[src/rtl/riscv16_pkg.sv]
`default_nettype none
// ============================================================================
// Module      : riscv16_pkg
// Description : Shared constants and types for the 16-bit core: data width,
//               register index width and the write-back request record.
// Revision    : 1.0  initial release
// ============================================================================
package riscv16_pkg;

    localparam int XLEN  = 16;
    localparam int NREGS = 8;
    localparam int AW    = 3;

    typedef logic [AW-1:0] reg_idx_t;

    // One result offered to the register-file write port
    typedef struct packed {
        logic            valid;
        reg_idx_t        tgt;
        logic [XLEN-1:0] data;
    } wb_req_t;

endpackage : riscv16_pkg
`default_nettype wire

[src/rtl/wb_arbiter.sv]
`default_nettype none
// ============================================================================
// Module      : wb_arbiter
// Description : Two-source priority arbiter for the write-back port. The LSU
//               normally wins; after STARVE_LIMIT consecutive ALU denials the
//               ALU is given priority for one cycle.
// Revision    : 1.0  initial release
// ============================================================================
module wb_arbiter #(
    parameter int STARVE_LIMIT = 4
) (
    input  logic clk,
    input  logic rst,
    input  logic alu_valid,
    input  logic lsu_valid,
    output logic grant_alu,
    output logic grant_lsu
);

    localparam int              c_cnt_w = $clog2(STARVE_LIMIT + 1);
    localparam logic [c_cnt_w-1:0] c_limit = c_cnt_w'(STARVE_LIMIT);

    logic [c_cnt_w-1:0] r_starve_cnt;
    logic               w_alu_pri;

    assign w_alu_pri = (r_starve_cnt == c_limit);

    // Grants are already qualified by valid; nothing is granted during reset
    always_comb begin
        grant_alu = 1'b0;
        grant_lsu = 1'b0;
        if (!rst) begin
            if (alu_valid && (!lsu_valid || w_alu_pri)) begin
                grant_alu = 1'b1;
            end else if (lsu_valid) begin
                grant_lsu = 1'b1;
            end
        end
    end

    // Count consecutive cycles in which a waiting ALU result lost to the LSU
    always_ff @(posedge clk or posedge rst) begin
        if (rst) begin
            r_starve_cnt <= '0;
        end else if (!alu_valid || grant_alu) begin
            r_starve_cnt <= '0;
        end else if (grant_lsu && (r_starve_cnt != c_limit)) begin
            r_starve_cnt <= r_starve_cnt + 1'b1;
        end
    end

endmodule : wb_arbiter
`default_nettype wire

[src/rtl/regfile_writeback.sv]
`default_nettype none
// ============================================================================
// Module      : regfile_writeback
// Description : Write-back stage for the 8x16 register file. Arbitrates ALU
//               and LSU results onto the single write port, tracks pending
//               writes per register for RAW stalls and forwards the in-flight
//               write to the two decode read ports.
// Revision    : 1.0  initial release
// ============================================================================
module regfile_writeback #(
    parameter int XLEN         = 16,
    parameter int NREGS        = 8,
    parameter int AW           = 3,
    parameter int STARVE_LIMIT = 4
) (
    input  logic             clk,
    input  logic             rst,
    input  logic             alu_valid,
    output logic             alu_ready,
    input  logic [AW-1:0]    alu_tgt,
    input  logic [XLEN-1:0]  alu_data,
    input  logic             lsu_valid,
    output logic             lsu_ready,
    input  logic [AW-1:0]    lsu_tgt,
    input  logic [XLEN-1:0]  lsu_data,
    input  logic             issue_valid,
    input  logic [AW-1:0]    issue_tgt,
    output logic             we_reg,
    output logic [AW-1:0]    tgt,
    output logic [XLEN-1:0]  write_data,
    output logic [NREGS-1:0] busy,
    input  logic [AW-1:0]    src1,
    input  logic [AW-1:0]    src2,
    output logic             fwd1_hit,
    output logic             fwd2_hit,
    output logic             err
);

    import riscv16_pkg::*;

    logic             w_alu_acc;
    logic             w_lsu_acc;
    wb_req_t          w_sel;
    logic             w_wr;
    logic [NREGS-1:0] w_set_mask;
    logic [NREGS-1:0] w_clr_mask;
    logic             w_waw;
    logic             w_orphan;

    logic [NREGS-1:0] r_busy;
    logic             r_we;
    logic [AW-1:0]    r_tgt;
    logic [XLEN-1:0]  r_data;
    logic             r_err;

    wb_arbiter #(
        .STARVE_LIMIT (STARVE_LIMIT)
    ) u_arb (
        .clk       (clk),
        .rst       (rst),
        .alu_valid (alu_valid),
        .lsu_valid (lsu_valid),
        .grant_alu (w_alu_acc),
        .grant_lsu (w_lsu_acc)
    );

    assign alu_ready = w_alu_acc;
    assign lsu_ready = w_lsu_acc;

    // Steer the accepted source onto the write request
    always_comb begin
        w_sel = '0;
        if (w_alu_acc) begin
            w_sel.valid = 1'b1;
            w_sel.tgt   = alu_tgt;
            w_sel.data  = alu_data;
        end else if (w_lsu_acc) begin
            w_sel.valid = 1'b1;
            w_sel.tgt   = lsu_tgt;
            w_sel.data  = lsu_data;
        end
    end

    // r0 results are consumed but never written and never tracked
    assign w_wr = w_sel.valid && (w_sel.tgt != '0);

    // One-hot set/clear masks for the pending-write scoreboard
    always_comb begin
        w_set_mask = '0;
        w_clr_mask = '0;
        if (issue_valid && (issue_tgt != '0)) begin
            w_set_mask[issue_tgt] = 1'b1;
        end
        if (w_wr) begin
            w_clr_mask[w_sel.tgt] = 1'b1;
        end
    end

    // WAW: re-issue to a register still pending; orphan: a write nobody issued
    assign w_waw    = issue_valid && (issue_tgt != '0) &&
                      r_busy[issue_tgt] && !w_clr_mask[issue_tgt];
    assign w_orphan = w_wr && !r_busy[w_sel.tgt];

    // Scoreboard update; a same-cycle set overrides the clear
    always_ff @(posedge clk or posedge rst) begin
        if (rst) begin
            r_busy <= '0;
        end else begin
            r_busy <= (r_busy & ~w_clr_mask) | w_set_mask;
        end
    end

    // Commit register; tgt/data hold when nothing is accepted
    always_ff @(posedge clk or posedge rst) begin
        if (rst) begin
            r_we   <= 1'b0;
            r_tgt  <= '0;
            r_data <= '0;
        end else begin
            r_we <= w_wr;
            if (w_sel.valid) begin
                r_tgt  <= w_sel.tgt;
                r_data <= w_sel.data;
            end
        end
    end

    // Sticky protocol-violation flag
    always_ff @(posedge clk or posedge rst) begin
        if (rst) begin
            r_err <= 1'b0;
        end else if (w_waw || w_orphan) begin
            r_err <= 1'b1;
        end
    end

    assign we_reg     = r_we;
    assign tgt        = r_tgt;
    assign write_data = r_data;
    assign busy       = r_busy;
    assign err        = r_err;

    assign fwd1_hit = r_we && (r_tgt == src1) && (src1 != '0);
    assign fwd2_hit = r_we && (r_tgt == src2) && (src2 != '0);

endmodule : regfile_writeback
`default_nettype wire

[config.mk]
export PLATFORM = asap7
export DESIGN_NAME = regfile_writeback
export DESIGN_NICKNAME = d
export VERILOG_FILES = /design/src/rtl/riscv16_pkg.sv /design/src/rtl/wb_arbiter.sv /design/src/rtl/regfile_writeback.sv
export SDC_FILE = /design/constraint.sdc
export NUM_CORES = 1
export LEC_CHECK = 0
export BUFFER_PORTS_ARGS = -buffer_cell BUFx3_ASAP7_75t_R
export CORE_ASPECT_RATIO = 1.1
export CORE_MARGIN = 2
export CORE_UTILIZATION = 45
export CORNER = BC
export DETAILED_ROUTE_END_ITERATION = 12
export PLACE_DENSITY = 0.77
export REMOVE_ABC_BUFFERS = 1
export SYNTH_ARGS = -nofsm -noshare
export SYNTH_HDL_FRONTEND = slang
export SYNTH_SLANG_ARGS = --single-unit
[constraint.sdc]
# times in ps, capacitances in fF
create_clock -name clk -period 210 [get_ports clk]
set_input_delay 42 -clock clk [delete_from_list [all_inputs] [get_ports clk]]
set_output_delay 42 -clock clk [all_outputs]
set_load 5 [all_outputs]
==> metrics.txt <==
row cnt 30; Final Non-Filler Cells 400; GR Util All Layers 6.23%; Peak VDD IR 0.00372 V; Die Span X 11.6 um; DP Cell Count 382; crit path time final roughly 210 ps; critical path class flop to output port; main flop type after synthesis DFFASRHQNx1; via/cell ratio approximately 6.1; XOR/XNOR share of the synthesized area roughly 3.3%; Post-synth top cells INVx1, DFFASRHQNx1, AO221x1, NOR2x1, AND3x1; crit path DAT between 150 and 200 ps; top-area cell type share of the netlist area 40.8%; Post-Syn Area 28.8 um2; global-route wire length before repair 1.17 mm; diode count 0; IO Count 85; largest cells by area after synthesis DFFASRHQNx1, AO221x1, INVx1; area leader, netlist DFFASRHQNx1; DP Area 38.8 um2; Die ar. 144 um2; top-count cell post-synth INVx1; FF+latch area 11.8 um2; Initial Utilization 47.0%; WL per Instance 1.89 um; Syn Inst Count roughly 210; CTS tree built; vias in the first global route about 2400; Final Wtd Congestion 0.539; ratio of cells with drive above 1 in the final layout a little over two fifths; Rel. slew slack 85.1%; Max Freq 4720 MHz; busiest layer in global routing M2; Max Buffers Root-to-Sink 2; fill count 357; Max Cap Violations 0; asr flop ratio synth 100%; setup ws final -2.02 ps; worst hold path class input port to flop; detailed placer's ending HPWL 617 um; H-tree Lvls 2; compound-gate portion of the synthesized area 23.1%; input/output buffers 83; syn_area_per_cell 0.138 um2; nets@finish 391; vias post-DR 2453; Setup TNS -3.29 ps; DR DRC count 0; largest net degree at the start of global routing 17; outcome finished with violations; Power Total 0.707 mW; M4 Use GR approximately 3.5%; routing usage on M3 12.1%; Req. time, crit path around 170 ps; GR Util M2 12.1%; ANT nets after route 0; post-synthesis adder-cell area fraction 0%; RSZ-0062 raised after global routing yes; max reg flops 16; Simple-Gate Fraction of Synth Area a little over a fifth; final-report hold violation count 0; Reg clk slew, reported paths between 20 and 25 ps; Synth cell types 32; cts bufs inserted 5; die height 12.4 um; Slew @ Worst Pin between 40 and 50 ps; worst skew pair latency 36 ps; DR iter-0 viols 77; CP max FO 4; Syn. warnings 1; multi-input logic area approximately 14 um2; power per cell area 17300 mW/mm2; fin. max-slew vios 0; clock sinks 31; sequential area share after synthesis 40.8%; total wire length 755 um; worst hold slack 16.3 ps; final count of negative-setup-slack endpoints 2; clk root buf BUFx2; total gr overflow 0; failing checks negative setup slack; design area 40.9 um2; LEAKAGE 21.8 nW; total core area 61.2 um2; largest family of logic cells by synthesized area compound AO/OA/AOI/OAI gates; Clock Skew approximately 2.4 ps; type of origin of the critical path flop; Yosys reg bits 31; crit end category output port; First-pass DRT Iterations 3; Syn-to-layout area delta 42.1%; Tcrit/Tclk final 101%
## kinds of logic after synthesis
family	Yosys count
AND/OR/NAND/NOR	65
XOR/XNOR	6
buffers and inverters	54
other	2
AO/OA/AOI/OAI	51
flip-flops	31
## metrics by stage
stage,utilization [%],setup slack (ps)
5_1_grt,66.8,-9.33
2_1_floorplan,-,-14.8
3_5_place_dp,63.4,2.27
3_3_place_gp,63.4,4.65
6_report,66.8,-2.02
4_1_cts,65.7,-3.96
## report_power, final
part | internal (mW) | total, mW | switching (mW)
sequential | 0.222 | 0.247 | 0.0255
clock | 0.0805 | 0.153 | 0.0727
combinational | 0.149 | 0.307 | 0.158
total | 0.451 | 0.707 | 0.256
## cell usage in the layout (no fill, tap or decap), drive strengths merged, types with 5 or more instances in the layout
cell       count
DFFASRHQN     31
OR3           11
AO221         18
BUF          115
AO21           8
OR4            5
TIEHI         31
AO32           6
AND4           6
AND3          13
INV           40
NOR2          17
XNOR2          5
AND2           9
## area by class of cell
type	count	area share (%)
Multi-Input combinational cell	122	33.4
Tie cell	32	3.42
Timing Repair Buffer	107	23.9
Sequential cell	31	28.7
Clock buffer	8	1.92
Tap cell	60	4.28
Inverter	40	4.35
## worst paths after layout
kind / slack (ps) / endpoint / cells past startpoint / start
max: -2 / fwd1_hit / 5 / tgt[1]
min in group asynchronous: 29 / u_arb.r_starve_cnt[0] / 3 / rst
max reg2reg: 3 / write_data[5] / 8 / u_arb.r_starve_cnt[1]
min reg2reg: 52 / tgt[2] / 1 / tgt[2]
max in group asynchronous: 159 / write_data[10] / 3 / rst
min: 16 / write_data[12] / 2 / lsu_data[12]
## timing repair
action / in CTS / in global routing
setup endpoints to repair: 4 / 5
pin swaps: 5 / 8
setup buffers: 6 / 4
hold buffers: 0 / 0
resized for setup: 4 / 6
## worst max-delay path, stage by stage, from the launching register on
cell	delay (ps)
DFFASRHQNx1	45
BUFx3	18
XNOR2x2	25
OR4x1	23
INVx1	7
BUFx3	16
## routing by layer
metal  wire length, um  vias up
M1                   -      956
M2                 249     1292
M6                   0        0
M5                  62        0
M3                 352      157
M4                  90       48
M7                   0        -
No activity file was read; power rests on OpenSTA's default activity.
